`src/rtl/retinex_stretch.sv`:
```
// ---------------------------------------------------------------------------
// retinex_stretch
//
// Per-frame linear contrast stretch that sits in front of the gamma LUT of
// the Retinex chain. The wide unsigned Retinex output is mapped onto 0..255
// using min/max statistics gathered over one frame and applied to the next,
// so no frame buffer is needed. The scale factor
//     q = floor(255 * 2^FRAC / (max - min))
// is produced by a restoring divider that runs during blanking. The pixel
// path is a fixed 3-stage pipeline with no backpressure.
//
// Ports:
//   clk            clock
//   rst            synchronous, active-high reset
//   src_valid      input pixel qualifier
//   src_data       input pixel, DW_IN bits unsigned
//   src_frame_end  one-cycle pulse on the last cycle of a frame
//   dst_valid      output qualifier (3 cycles after src_valid)
//   dst_data       stretched 8-bit pixel
//   coef_busy      high while a new coefficient pair is being computed/loaded
// ---------------------------------------------------------------------------
module retinex_stretch #(
    parameter int DW_IN = 12,
    parameter int FRAC  = 16
) (
    input  logic             clk,
    input  logic             rst,
    input  logic             src_valid,
    input  logic [DW_IN-1:0] src_data,
    input  logic             src_frame_end,
    output logic             dst_valid,
    output logic [7:0]       dst_data,
    output logic             coef_busy
);

    localparam int QW = 8 + FRAC;
    localparam int PW = DW_IN + QW;
    localparam int CW = $clog2(QW);

    // 255 * 2^FRAC doubles as the divider's dividend and as the scale used
    // for a flat frame (range of zero).
    localparam logic [QW-1:0] Q_MAX     = {8'd255, {FRAC{1'b0}}};
    localparam logic [QW-1:0] SCALE_RST =
        QW'((64'd255 << FRAC) / ((64'd1 << DW_IN) - 64'd1));
    localparam logic [PW:0]   ROUND_ADD = (PW+1)'(1) << (FRAC - 1);

    typedef enum logic [1:0] {
        IDLE = 2'd0,
        DIV  = 2'd1,
        LOAD = 2'd2
    } state_t;

    // Statistics tracker
    logic [DW_IN-1:0] cur_min_q, cur_min_d;
    logic [DW_IN-1:0] cur_max_q, cur_max_d;
    logic             have_q, have_d;
    logic [DW_IN-1:0] frm_min, frm_max;
    logic             frm_has;

    // Coefficient engine
    state_t           state_q, state_d;
    logic [DW_IN-1:0] lat_min_q, lat_min_d;
    logic [DW_IN-1:0] den_q, den_d;
    logic [DW_IN-1:0] rem_q, rem_d;
    logic [QW-1:0]    quo_q, quo_d;
    logic [CW-1:0]    cnt_q, cnt_d;
    logic             zero_q, zero_d;
    logic [DW_IN-1:0] min_app_q, min_app_d;
    logic [QW-1:0]    scale_app_q, scale_app_d;
    logic [DW_IN:0]   trial;
    logic [DW_IN:0]   trial_diff;

    // Pixel pipeline
    logic             v1_q, v1_d;
    logic [DW_IN-1:0] d1_q, d1_d;
    logic [QW-1:0]    sc1_q, sc1_d;
    logic             v2_q, v2_d;
    logic [PW-1:0]    p2_q, p2_d;
    logic             dst_valid_q, dst_valid_d;
    logic [7:0]       dst_data_q, dst_data_d;
    logic [PW:0]      rnd;
    logic [PW:0]      r3;

    // Frame statistics including the pixel of the current cycle, so a pixel
    // that coincides with frame_end is counted in the ending frame. The
    // first valid pixel of a frame loads both extremes directly.
    always_comb begin
        frm_min = cur_min_q;
        frm_max = cur_max_q;
        frm_has = have_q;
        if (src_valid) begin
            frm_has = 1'b1;
            if (!have_q) begin
                frm_min = src_data;
                frm_max = src_data;
            end else begin
                if (src_data < cur_min_q) frm_min = src_data;
                if (src_data > cur_max_q) frm_max = src_data;
            end
        end
        cur_min_d = frm_min;
        cur_max_d = frm_max;
        have_d    = frm_has;
        if (src_frame_end) begin
            have_d = 1'b0;
        end
    end

    // Coefficient FSM. The quotient register starts out holding the
    // dividend and receives one quotient bit per cycle at its LSB while the
    // dividend bits leave at its MSB. For a flat frame it already holds the
    // wanted scale, so DIV just passes through for a single cycle.
    // Frame ends that arrive outside IDLE are ignored here; the tracker is
    // re-armed regardless.
    always_comb begin
        state_d     = state_q;
        lat_min_d   = lat_min_q;
        den_d       = den_q;
        rem_d       = rem_q;
        quo_d       = quo_q;
        cnt_d       = cnt_q;
        zero_d      = zero_q;
        min_app_d   = min_app_q;
        scale_app_d = scale_app_q;
        trial       = {rem_q, quo_q[QW-1]};
        trial_diff  = trial - {1'b0, den_q};
        case (state_q)
            IDLE: begin
                if (src_frame_end && frm_has) begin
                    lat_min_d = frm_min;
                    den_d     = frm_max - frm_min;
                    zero_d    = (frm_max == frm_min);
                    rem_d     = '0;
                    quo_d     = Q_MAX;
                    cnt_d     = '0;
                    state_d   = DIV;
                end
            end
            DIV: begin
                if (zero_q) begin
                    state_d = LOAD;
                end else begin
                    if (trial >= {1'b0, den_q}) begin
                        rem_d = trial_diff[DW_IN-1:0];
                        quo_d = {quo_q[QW-2:0], 1'b1};
                    end else begin
                        rem_d = trial[DW_IN-1:0];
                        quo_d = {quo_q[QW-2:0], 1'b0};
                    end
                    cnt_d = cnt_q + 1'b1;
                    if (cnt_q == CW'(QW - 1)) begin
                        state_d = LOAD;
                    end
                end
            end
            LOAD: begin
                min_app_d   = lat_min_q;
                scale_app_d = quo_q;
                state_d     = IDLE;
            end
            default: begin
                state_d = IDLE;
            end
        endcase
    end

    // Pixel path. The scale is captured next to the offset pixel in S1 so
    // every pixel sees one coherent (min, scale) pair even when LOAD lands
    // while it is in flight. S3 rounds to nearest and saturates at 255.
    always_comb begin
        v1_d  = src_valid;
        d1_d  = (src_data > min_app_q) ? (src_data - min_app_q) : '0;
        sc1_d = scale_app_q;

        v2_d  = v1_q;
        p2_d  = PW'(d1_q) * PW'(sc1_q);

        rnd         = {1'b0, p2_q} + ROUND_ADD;
        r3          = rnd >> FRAC;
        dst_valid_d = v2_q;
        dst_data_d  = (|r3[PW:8]) ? 8'd255 : r3[7:0];
    end

    always_ff @(posedge clk) begin
        if (rst) begin
            cur_min_q   <= '0;
            cur_max_q   <= '0;
            have_q      <= 1'b0;
            state_q     <= IDLE;
            lat_min_q   <= '0;
            den_q       <= '0;
            rem_q       <= '0;
            quo_q       <= '0;
            cnt_q       <= '0;
            zero_q      <= 1'b0;
            min_app_q   <= '0;
            scale_app_q <= SCALE_RST;
            v1_q        <= 1'b0;
            d1_q        <= '0;
            sc1_q       <= '0;
            v2_q        <= 1'b0;
            p2_q        <= '0;
            dst_valid_q <= 1'b0;
            dst_data_q  <= '0;
        end else begin
            cur_min_q   <= cur_min_d;
            cur_max_q   <= cur_max_d;
            have_q      <= have_d;
            state_q     <= state_d;
            lat_min_q   <= lat_min_d;
            den_q       <= den_d;
            rem_q       <= rem_d;
            quo_q       <= quo_d;
            cnt_q       <= cnt_d;
            zero_q      <= zero_d;
            min_app_q   <= min_app_d;
            scale_app_q <= scale_app_d;
            v1_q        <= v1_d;
            d1_q        <= d1_d;
            sc1_q       <= sc1_d;
            v2_q        <= v2_d;
            p2_q        <= p2_d;
            dst_valid_q <= dst_valid_d;
            dst_data_q  <= dst_data_d;
        end
    end

    assign dst_valid = dst_valid_q;
    assign dst_data  = dst_data_q;
    assign coef_busy = (state_q != IDLE);

endmodule

```
`config.mk`:
```
export PLATFORM = asap7
export DESIGN_NAME = retinex_stretch
export DESIGN_NICKNAME = d
export VERILOG_FILES = /design/src/rtl/retinex_stretch.sv
export SDC_FILE = /design/constraint.sdc
export NUM_CORES = 1
export LEC_CHECK = 0
export ABC_AREA = 1
export BUFFER_PORTS_ARGS = -buffer_cell BUFx2_ASAP7_75t_R
export CAP_MARGIN = 25
export CORE_UTILIZATION = 49
export CORNER = TC
export DETAILED_ROUTE_END_ITERATION = 10
export GPL_ROUTABILITY_DRIVEN = 0
export HOLD_SLACK_MARGIN = 3.0
export PLACE_DENSITY_LB_ADDON = 0.05
export RECOVER_POWER = 100
export SYNTH_ARGS = -nofsm -noshare
export SYNTH_HDL_FRONTEND = slang
export SYNTH_SLANG_ARGS = --single-unit
export TNS_END_PERCENT = 10
```
`constraint.sdc`:
```
# times in ps, capacitances in fF
create_clock -name clk -period 840 [get_ports clk]
set_input_delay 84 -clock clk [delete_from_list [all_inputs] [get_ports clk]]
set_output_delay 84 -clock clk [all_outputs]
set_load 0.5 [all_outputs]
```
==> out/qor.yml, run 1 <==
total_leakage_power_nw: 242.3
grt_pass1_vias: 17070
clock-skew-final_ps: 12.33
critical_path.n_buffers_inverters: 5
synth.largest_area_cell: "DFFHQNx1_ASAP7_75t_R"
post-route-drc-count: 0
timing.critical_path.cells: "BUFx3, INVx1, NAND2x1, FAx1, FAx1, INVx1, FAx1, INVx1, FAx1, INVx1, FAx1, XOR2x2, AO21x1, AO21x1, AO21x1, AO221x1, AOI21x1, XOR2x2, NOR2x1"
synth.yosys.seq_area_share: 0.2106
start_util: 0.4932
tritoncts_clock_tree: "done"
fp.coreArea_um2: 553.0
share_comb_of_total_power: 0.417
worst_path_most_repeated_cell: "FAx1_ASAP7_75t_R"
crit_path_max_fanout: 23
tightest_slew_ps: 539.5
critPathSlowestCell: "FAx1_ASAP7_75t_R"
hold_viol_final: 0
wirelength_um: 5325
worst_setup_path_start_kind: "register"
number_of_gates_given_a_new_drive_strength_after_cts: 0
per_cell_routed_wire_length_um: 2.065
grt.m4_usage: 0.01978
final_antenna_net_count: 0
grt_max_degree: 92
postCtsSetupBuffers: 0
cts.htree.levels: 4
post_synth_instance_area_um2: 272.8
synth-adder-area-share: 0.1677
cap_viol_max_count: 1
clockBufferDepth: 2
grt_overflow: 0
rsz_0062_raised_after_global_routing: "no"
r2r-end: "p2_q[29]"
power.share.sequential: 0.308
synth_cell_types: 38
switching_share: 0.3823
grtUsageTotal: 0.1049
yosys.area_share.xor_xnor: 0.07232
synth_common_cells: "INVx1_ASAP7_75t_R (566), NOR2x1_ASAP7_75t_R (408), FAx1_ASAP7_75t_R (219)"
hold_path_end: "have_q"
syn_area_per_cell_um2: 0.1124
timing.critical_path.max_delay_family: "adder cells"
m2Wirelength_um: 2028
drt_pass1_iterations: 4
drive_gt1_frac: 0.1717
synth_simple_gate_area_frac: 0.2497
max-slew-margin-rel: -0.6861
period_minus_slack_ps: 770.4
rr_worst_depth: 19
layoutNonFillerInstCount: 2579
crit_path_max_incr_delay_ps: 73
synth_largest_type_area_fraction: 0.2106
synth_nets: 2661
arrival_time_at_the_worst_endpoint_ps: 832
clock_sinks: 197
report.final.slew_viol_count: 92
syn-instance-count: 2426
yosys.cell_count.top_type: "INVx1_ASAP7_75t_R"
top_level_ports: 26
placed_cells_incl_taps: 2547
setup.worst_path.end_class: "register"
required_ps: 901
final_sum_of_negative_setup_slack_ps: 0
criticalPathCategory: "register to register"
maximum_vdd_ir_drop_mv: 1.495
final_clock_period_utilization_by_the_worst_path: 0.9171
place.port_buffers: 25
power_frac_clock: 0.276
finalSetupViolCount: 0
ffs_latches_synth: 197
main_synth_ff_type: "DFFHQNx1_ASAP7_75t_R"
grt_pass1_wl_um: 8677
result_of_the_run: "finished, violations left"
dp_hpwl_um: 4345
synth_compound_gate_area_share: 0.1769
min-delay-path-class: "input pin to register"
worstSkewPairLatency_ps: 86
fmax_achieved_mhz: 1298
clockRootBuffer: "BUFx8_ASAP7_75t_R"
yosysWarningCount: 1
routed-wl-m3_um: 2906
failing_checks: "max-capacitance violations, max-slew violations"
number_of_buffers_created_by_cts: 17
detailroute.wirelength.m4_um: 291
hold_path.startpoint: "src_frame_end"
dieHeight_um: 25.59
reg2reg_setup_slack_ps: 70
use_m2: 0.2324
rows: 87
clkTransAtPathRegs_ps: 16
insertedDiodeCount: 0
rr_startpoint: "d1_q[9]"
total_of_hold_buffers_inserted_after_clock_tree_synthesis: 0
synth_top_cells_by_area: "DFFHQNx1_ASAP7_75t_R (21%), FAx1_ASAP7_75t_R (16%), NOR2x1_ASAP7_75t_R (13%)"
net-switching-power_mw: 0.4317
p_per_area_mw_per_mm2: 3997
main_combinational_cell_family_by_area_after_synthesis: "simple AND/OR/NAND/NOR gates"
report.power.total_mw: 1.129
vias_per_cell: 6.700
timing.hold.worst_path_depth: 3
cell_internal_pwr_mw: 0.6973
num_vias: 17280
globalRoutem3Util: 0.2331
synthToLayoutAreaGrowth_pct: 3.581
globalRoute.busiestLayer: "M3"
synthArstFlopShare: 0
die_area_um2: 655.1
detailedRoute.firstIterationViolations: 315
nets: 2628
chipWidth_um: 25.59
how the worst max path moves through the flow:
stage	from	endpoint	slack [ps]	cells past startpoint
finish	d1_q[9]	p2_q[29]	70	19
global route	d1_q[9]	p2_q[29]	36	19
CTS	d1_q[9]	p2_q[29]	84	19
detailed placement	d1_q[9]	p2_q[34]	78	20
global placement	d1_q[9]	p2_q[34]	85	20
floorplan	d1_q[9]	p2_q[29]	129	21
cells by family (layout without fill, tap and decap cells):
group / Yosys count / after routing
adder cells (fa/ha/maj): 227 / 227
AO/OA/AOI/OAI: 439 / 439
XOR/XNOR: 123 / 123
AND/OR/NAND/NOR: 762 / 762
flip-flops: 197 / 197
buffers and inverters: 678 / 657
power groups by stage:
stage / clock [mW] / combinational [mW] / sequential (mW)
after floorplan: 0 / 0.433 / 0.346
after global placement: 0 / 0.471 / 0.356
after global routing: 0.325 / 0.497 / 0.349
after detailed placement: 0 / 0.473 / 0.356
final: 0.312 / 0.470 / 0.347
after CTS: 0.316 / 0.474 / 0.348
per-layer routing:
layer	part of all wire	vias to the layer above
M1	-	6759
M2	0.38	9869
M3	0.55	586
M4	0.055	66
M5	0.019	0
M6	0	0
M7	0	-
registers in the layout, indices dropped and copies added (netlist names), 12 cells and up:
signal / count
cur_min_q: 12
den_q: 12
lat_min_q: 12
sc1_q: 24
d1_q: 12
sc1_d: 24
cur_max_q: 12
quo_q: 24
min_app_q: 12
p2_q: 21
rem_q: 12
cell type report:
class	instances	area (um^2)
multi-input cells	1551	181.6
inverters	570	24.99
flip-flops and latches	197	57.45
clock inverters	9	1.866
well taps	174	5.074
fillers	3107	270.5
clock buffers	22	6.896
repair buffers	56	4.651
tightest hold or removal path, cell delays in order:
cell,delay [ps]
BUFx2_ASAP7_75t_R,15
INVx1_ASAP7_75t_R,7
AND3x1_ASAP7_75t_R,14
per-stage QoR:
step / utilization / area (um^2) / hold slack (ps) / setup slack, ps
final: 0.5109 / 282.5 / 21.53 / 69.61
after global routing: 0.5109 / 282.5 / 15.66 / 36.00
after CTS: 0.5117 / 283.0 / 15.52 / 84.43
after detailed placement: 0.4958 / 274.2 / 49.70 / 78.00
after global placement: 0.4958 / 274.2 / 49.55 / 84.52
after floorplan: - / 272.8 / 48.86 / 129.3
cells in the final DEF (no fill, tap or decap), types with 2 or more instances in the layout:
| cell | count |
|---|---|
| AND5x1_ASAP7_75t_R | 4 |
| DFFHQNx1_ASAP7_75t_R | 197 |
| XNOR2x2_ASAP7_75t_R | 25 |
| AO22x1_ASAP7_75t_R | 17 |
| AND2x2_ASAP7_75t_R | 135 |
| BUFx2_ASAP7_75t_R | 34 |
| OR2x2_ASAP7_75t_R | 14 |
| INVx6_ASAP7_75t_R | 2 |
| BUFx3_ASAP7_75t_R | 19 |
| BUFx24_ASAP7_75t_R | 3 |
| OA21x2_ASAP7_75t_R | 29 |
| AOI221x1_ASAP7_75t_R | 8 |
| OR3x1_ASAP7_75t_R | 25 |
| NAND3x1_ASAP7_75t_R | 9 |
| AO32x1_ASAP7_75t_R | 9 |
| AO21x1_ASAP7_75t_R | 148 |
| INVx2_ASAP7_75t_R | 4 |
| OA22x2_ASAP7_75t_R | 2 |
| OA211x2_ASAP7_75t_R | 7 |
| OAI22x1_ASAP7_75t_R | 16 |
| NAND2x2_ASAP7_75t_R | 3 |
| OAI21x1_ASAP7_75t_R | 77 |
| INVx3_ASAP7_75t_R | 2 |
| INVx1_ASAP7_75t_R | 566 |
| MAJx2_ASAP7_75t_R | 8 |
| BUFx16f_ASAP7_75t_R | 16 |
| FAx1_ASAP7_75t_R | 219 |
| NOR2x1_ASAP7_75t_R | 409 |
| AND4x1_ASAP7_75t_R | 7 |
| BUFx6f_ASAP7_75t_R | 4 |
| AND3x1_ASAP7_75t_R | 37 |
| NAND2x1_ASAP7_75t_R | 115 |
| AOI21x1_ASAP7_75t_R | 116 |
| AO221x1_ASAP7_75t_R | 8 |
| XOR2x2_ASAP7_75t_R | 98 |
Power figures use the tool's default switching activity.
==> run 2: changes to the inputs <==
--- a/config.mk
+++ b/config.mk
@@ -6,9 +6,10 @@
 export NUM_CORES = 1
 export LEC_CHECK = 0
 export ABC_AREA = 1
-export BUFFER_PORTS_ARGS = -buffer_cell BUFx2_ASAP7_75t_R
+export BUFFER_PORTS_ARGS = -buffer_cell BUFx3_ASAP7_75t_R
 export CAP_MARGIN = 25
-export CORE_UTILIZATION = 49
+export CORE_ASPECT_RATIO = 1.5
+export CORE_UTILIZATION = 42
 export CORNER = TC
 export DETAILED_ROUTE_END_ITERATION = 10
 export GPL_ROUTABILITY_DRIVEN = 0
==> run 2 against run 1 <==
Total power fell by 0.42%. Worst setup slack lost 11 ps. Fmax is 1.4% lower. Core utilization is 6.6 points lower. Critical path depth increased by 1. Sequential cell count did not move. Sequential power hardly changed. Clock power shrank 4%. Cell area grew 1.3%. Worst hold slack lost 1.4 ps. The run ends with max-slew violations unresolved. Count of clock-buffer cells in the layout is 3 lower.
==> out/qor.yml, run 2 (synthesis results as in run 1) <==
use_m2: 0.1832  # -0.04922
chipWidth_um: 22.81  # -11%
timing.critical_path.cells: "BUFx3, NOR2x1, FAx1, OR5x1, INVx1, FAx1, XOR2x2, FAx1, INVx1, NOR2x1, INVx1, OAI21x1, AND2x2, AOI21x1, OAI21x1, OAI21x1, NOR2x1, AOI21x1, XOR2x2, NOR2x1"
start_util: 0.4237  # -0.06956
total_leakage_power_nw: 244.7  # +0.99%
criticalPathCategory: "register to register"
setup.worst_path.end_class: "register"
insertedDiodeCount: 0  # unchanged
globalRoute.busiestLayer: "M3"
rr_startpoint: "d1_q[4]"
fmax_achieved_mhz: 1280  # -1.4%
postCtsSetupBuffers: 0  # unchanged
hold_viol_final: 0  # unchanged
grt_pass1_vias: 17420  # +2.1%
clkTransAtPathRegs_ps: 16  # about the same
final_critical_path_setup_slack_ps: 58.93  # -10.68 ps
die_area_um2: 757.5  # +16%
critPathSlowestCell: "FAx1_ASAP7_75t_R"
drive_gt1_frac: 0.1778  # +0.006080
placed_cells_incl_taps: 2621  # +2.9%
drt_pass1_iterations: 4  # unchanged
multiInputGateArea_um2: 181.6  # unchanged
timing.critical_path.max_delay_family: "adder cells"
reg2reg_setup_slack_ps: 59  # -11 ps
per_cell_routed_wire_length_um: 2.268  # +9.8%
final_clock_period_utilization_by_the_worst_path: 0.9298  # +0.01272
seqCellArea_um2: 57.45  # unchanged
cap_viol_max_count: 0  # -1
grt_pass1_wl_um: 9410  # +8.4%
rows: 115  # +32%
post-route-drc-count: 0  # unchanged
grt.m4_usage: 0.01374  # -0.006039
switching_share: 0.3987  # +0.01639
grt_max_degree: 57  # -38%
critPathLaunch: "d1_q[4]"
worst_path_most_repeated_cell: "NOR2x1_ASAP7_75t_R"
final_sum_of_negative_setup_slack_ps: 0  # unchanged
clockRootBuffer: "BUFx8_ASAP7_75t_R"
min-delay-path-class: "input pin to register"
tightest_slew_ps: 320.5  # -219.0 ps
result_of_the_run: "finished, violations left"
power_frac_clock: 0.267  # -0.009
worstSkewPairLatency_ps: 90  # +4 ps
net-switching-power_mw: 0.4484  # +3.9%
max-slew-margin-rel: -0.001602  # +0.6845
fp.coreArea_um2: 643.9  # +16%
crit_path_max_incr_delay_ps: 89  # +16 ps
rr_worst_depth: 20  # +1
num_vias: 17540  # +1.5%
required_ps: 910  # +8 ps
wirelength_um: 6018  # +13%
finalSetupViolCount: 0  # unchanged
share_comb_of_total_power: 0.426  # +0.009
detailedRoute.firstIterationViolations: 322  # +2.2%
cts.htree.levels: 4  # unchanged
number_of_gates_given_a_new_drive_strength_after_cts: 0  # unchanged
rsz_0062_raised_after_global_routing: "no"
dp_hpwl_um: 5010  # +15%
period_minus_slack_ps: 781.1  # +10.68 ps
clockBufferDepth: 2  # unchanged
vias_per_cell: 6.610  # -1.3%
clock-skew-final_ps: 14.93  # +2.600 ps
dieHeight_um: 33.21  # +30%
critical_path_cell_count: 20  # +1
nFillCells: 3595  # +16%
p_per_area_mw_per_mm2: 3929  # -1.7%
globalRoutem3Util: 0.2533  # +0.02023
cell_internal_pwr_mw: 0.6760  # -3.1%
cp-endpoint: "p2_q[29]"
power.share.sequential: 0.307  # about the same
r2r-end: "p2_q[29]"
number_of_buffers_created_by_cts: 17  # unchanged
total_of_hold_buffers_inserted_after_clock_tree_synthesis: 0  # unchanged
layout_commonest_cell: "INVx1_ASAP7_75t_R"
final_antenna_net_count: 0  # unchanged
maximum_vdd_ir_drop_mv: 1.555  # +4.0%
crit_path_max_fanout: 20  # -13%
nets: 2646  # +0.68%
arrival_time_at_the_worst_endpoint_ps: 851  # +19 ps
tritoncts_clock_tree: "done"
synthToLayoutAreaGrowth_pct: 4.923
failing_checks: "max-slew violations"
mostFrequentLayoutCells: "INVx1_ASAP7_75t_R (567), NOR2x1_ASAP7_75t_R (409), FAx1_ASAP7_75t_R (219)"
layoutNonFillerInstCount: 2654  # +2.9%
report.final.slew_viol_count: 4  # -96%
place.port_buffers: 25  # unchanged
top_level_ports: 26  # unchanged
grtUsageTotal: 0.09915  # -0.005745
grt_overflow: 0  # unchanged
critical_path.n_buffers_inverters: 4  # -1
preCtsSetupSlack_ps: 64.32  # -13.68 ps
clock_sinks: 197  # unchanged
worst_setup_path_start_kind: "register"
run 2: routing by layer:
layer	part of all wire	routed length, um
M7	0	0
M6	0	0
M3	0.62	3738
M4	0.032	190
M2	0.33	1976
M5	0.019	112
run 2: worst min path at each step:
stage | to | slack [ps] | cells past startpoint | startpoint
after floorplan | dst_valid | 49 | 1 | dst_valid_d
after detailed placement | dst_valid | 49 | 1 | dst_valid_d
after global routing | have_q | 14 | 3 | src_frame_end
final | have_q | 20 | 3 | src_frame_end
after global placement | dst_valid_d | 49 | 1 | v1_q
after CTS | have_q | 15 | 3 | src_frame_end
run 2: metrics by stage:
step                hold slack [ps]  instance area, um^2  power, mW    util
finish                        20.12                286.2      1.125  0.4445
global route                  13.94                286.2      1.166  0.4445
CTS                           15.12                286.7      1.137  0.4453
global placement              49.25                277.7     0.8387  0.4313
floorplan                     48.86                272.8     0.7787       -
detailed placement            49.12                277.7     0.8398  0.4313
run 2: cell type report:
type | instances | area share
Timing Repair Buffer | 74 | 0.02257
Clock buffer | 19 | 0.02048
Sequential cell | 197 | 0.2007
Tap cell | 230 | 0.02343
Clock inverter | 13 | 0.01095
Multi-Input combinational cell | 1551 | 0.6346
Inverter | 570 | 0.08726
run 2: tightest hold or removal path, cell delays in order:
cell                delay, ps
BUFx3_ASAP7_75t_R          13
INVx1_ASAP7_75t_R           6
AND3x1_ASAP7_75t_R         14
run 2: power by group through the flow:
stage / clock network (mW) / registers, mW / logic (mW)
after floorplan: 0 / 0.346 / 0.433
after global placement: 0 / 0.355 / 0.484
after detailed placement: 0 / 0.355 / 0.485
after CTS: 0.305 / 0.346 / 0.486
after global routing: 0.313 / 0.347 / 0.506
final: 0.300 / 0.346 / 0.479
==> run 3: changes to the inputs <==
--- a/config.mk
+++ b/config.mk
@@ -13,6 +13,7 @@
 export CORNER = TC
 export DETAILED_ROUTE_END_ITERATION = 10
 export GPL_ROUTABILITY_DRIVEN = 0
+export GPL_TIMING_DRIVEN = 0
 export HOLD_SLACK_MARGIN = 3.0
 export PLACE_DENSITY_LB_ADDON = 0.05
 export RECOVER_POWER = 100
==> run 3 against run 2 <==
The flow now finishes without violations. Combinational power up 4.8%. Register-to-register slack worse by 17 ps. Total power up 2.1%. Core utilization up 0.39 points. Global-route usage up 0.44 points. Die area unchanged. Worst hold slack better by 2.6 ps. Fmax down 2.1%. Largest power group unchanged. Sequential power down 1%. Sequential share of layout area down 0.17 points.
==> out/qor.yml, run 3 (synthesis results as in run 1) <==
hold_viol_final: 0  # unchanged
placed_cells_incl_taps: 2669  # +1.8%
final_clock_period_utilization_by_the_worst_path: 0.9500  # +0.02014
post-route-drc-count: 0  # unchanged
clkTransAtPathRegs_ps: 16  # about the same
timing.critical_path.cells: "BUFx2, BUFx2, NOR2x1, FAx1, INVx1, FAx1, INVx1, FAx1, INVx1, FAx1, INVx1, FAx1, NOR2x1, INVx1, AO21x1, INVx1, AO21x1, AOI21x1, OAI21x1, AOI21x1, AND2x2, NOR2x1"
final_critical_path_setup_slack_ps: 42.01  # -16.92 ps
hold_path_end: "have_q"
detailedRoute.firstIterationViolations: 341  # +5.9%
die_area_um2: 757.5  # unchanged
total_leakage_power_nw: 247.0  # +0.97%
period_minus_slack_ps: 798.0  # +16.92 ps
crit_path_max_incr_delay_ps: 85  # -4 ps
dieHeight_um: 33.21  # unchanged
final_antenna_net_count: 0  # unchanged
max-slew-margin-rel: 0.4933  # +0.4949
r2r-end: "p2_q[28]"
result_of_the_run: "complete, no violations"
chipWidth_um: 22.81  # unchanged
report.final.slew_viol_count: 0  # -4
insertedDiodeCount: 0  # unchanged
required_ps: 912  # +2 ps
grtUsageTotal: 0.1036  # +0.004414
criticalPathCategory: "register to register"
finalSetupViolCount: 0  # unchanged
nets: 2693  # +1.8%
rr_worst_depth: 22  # +10%
whs_ps: 22.68  # +2.559 ps
clock-skew-final_ps: 13.79  # -1.143 ps
critPathSlowestCell: "FAx1_ASAP7_75t_R"
drive_gt1_frac: 0.1938  # +0.01604
final_sum_of_negative_setup_slack_ps: 0  # unchanged
grt_pass1_vias: 17980  # +3.2%
rows: 115  # unchanged
fin_area_um2: 288.7  # +0.87%
rsz_0062_raised_after_global_routing: "no"
drt_pass1_iterations: 4  # unchanged
wirelength_um: 6337  # +5.3%
num_vias: 17910  # +2.1%
grt_overflow: 0  # unchanged
worstSkewPairLatency_ps: 86  # -4 ps
grt_max_degree: 19  # -67%
timing.hold.worst_path_depth: 3  # unchanged
preCtsSetupSlack_ps: 32.49  # -31.83 ps
setup.worst_path.end_class: "register"
tightest_slew_ps: 162.1  # -158.4 ps
rr_startpoint: "d1_q[7]"
detailroute.wirelength.m4_um: 160  # -16%
hold_path.startpoint: "src_frame_end"
top_level_ports: 26  # unchanged
mostFrequentLayoutCells: "INVx1_ASAP7_75t_R (567), NOR2x1_ASAP7_75t_R (409), FAx1_ASAP7_75t_R (219)"
dp_hpwl_um: 5534  # +10%
synthToLayoutAreaGrowth_pct: 5.837
tritoncts_clock_tree: "done"
p_per_area_mw_per_mm2: 3978  # +1.2%
place.port_buffers: 13  # -48%
fp.coreArea_um2: 643.9  # unchanged
clockBufferDepth: 2  # unchanged
crit_path_max_fanout: 10  # -50%
layout_commonest_cell: "INVx1_ASAP7_75t_R"
clockRootBuffer: "BUFx8_ASAP7_75t_R"
m2Wirelength_um: 1974  # -0.10%
arrival_time_at_the_worst_endpoint_ps: 870  # +19 ps
clock_sinks: 197  # unchanged
min-delay-path-class: "input pin to register"
total_of_hold_buffers_inserted_after_clock_tree_synthesis: 0  # unchanged
vias_per_cell: 6.629  # +0.29%
placed_cell_area_um2: 280.6  # +1.1%
reg2reg_setup_slack_ps: 42  # -17 ps
maximum_vdd_ir_drop_mv: 2.003  # +29%
grt_pass1_wl_um: 9741  # +3.5%
fmax_achieved_mhz: 1253  # -2.1%
start_util: 0.4237  # unchanged
worst_setup_path_start_kind: "register"
worst_path_most_repeated_cell: "INVx1_ASAP7_75t_R"
cts.htree.levels: 4  # unchanged
cap_viol_max_count: 0  # unchanged
number_of_buffers_created_by_cts: 17  # unchanged
per_cell_routed_wire_length_um: 2.346  # +3.5%
routed-wl-m3_um: 4054  # +8.5%
layoutNonFillerInstCount: 2701  # +1.8%
## run 3: worst max-delay path by stage
stage | from | end | slack [ps] | cells past startpoint
after floorplan | d1_q[9] | p2_q[29] | 129 | 21
after global placement | d1_q[6] | p2_q[29] | 29 | 22
after detailed placement | d1_q[4] | p2_q[29] | 32 | 21
after CTS | d1_q[4] | p2_q[29] | 38 | 21
after global routing | d1_q[10] | p2_q[29] | 3 | 23
final | d1_q[7] | p2_q[28] | 42 | 22
## run 3: metrics by stage
stage            util  power [mW]
2_1_floorplan       -      0.7787
3_3_place_gp   0.4358      0.8501
3_5_place_dp   0.4358      0.8518
4_1_cts        0.4491       1.155
5_1_grt        0.4484       1.190
6_report       0.4484       1.149
## run 3: layout make-up
cell class	instances	area (um^2)
Fill cell	3593	355.2
Inverter	570	24.98
Multi-Input combinational cell	1551	181.7
Sequential cell	197	57.45
Tap cell	230	6.707
Clock buffer	22	6.794
Buffer	105	8.092
Timing Repair Buffer	16	1.254
Clock inverter	10	1.750
## run 3: repair_timing
item                       in CTS  in global routing
gates resized for setup         0                  1
hold endpoints to repair        0                  0
setup endpoints to repair       0                  2
setup buffers                   0                  3
## run 3: where the power goes
part | internal, mW | leakage, nW | switching, mW
Clock | 0.182 | 12.2 | 0.125
Combinational | 0.204 | 191 | 0.298
Sequential | 0.318 | 43.8 | 0.0225
Total | 0.703 | 247 | 0.445
## run 3: metal layers
metal,GRT usage,part of all wire
M2,0.1774,0.31
M3,0.2795,0.64
M4,0.009750,0.025
M5,0.02101,0.022
M6,0,0
M7,0,0.0011
## run 3: critical path: cells and delay by family, from the launching register on
kind | cells | cell delay [ps]
flip-flops | 1 | 73
buffers and inverters | 8 | 226
AND/OR/NAND/NOR | 4 | 96
adder cells (fa/ha/maj) | 5 | 253
AO/OA/AOI/OAI | 5 | 126
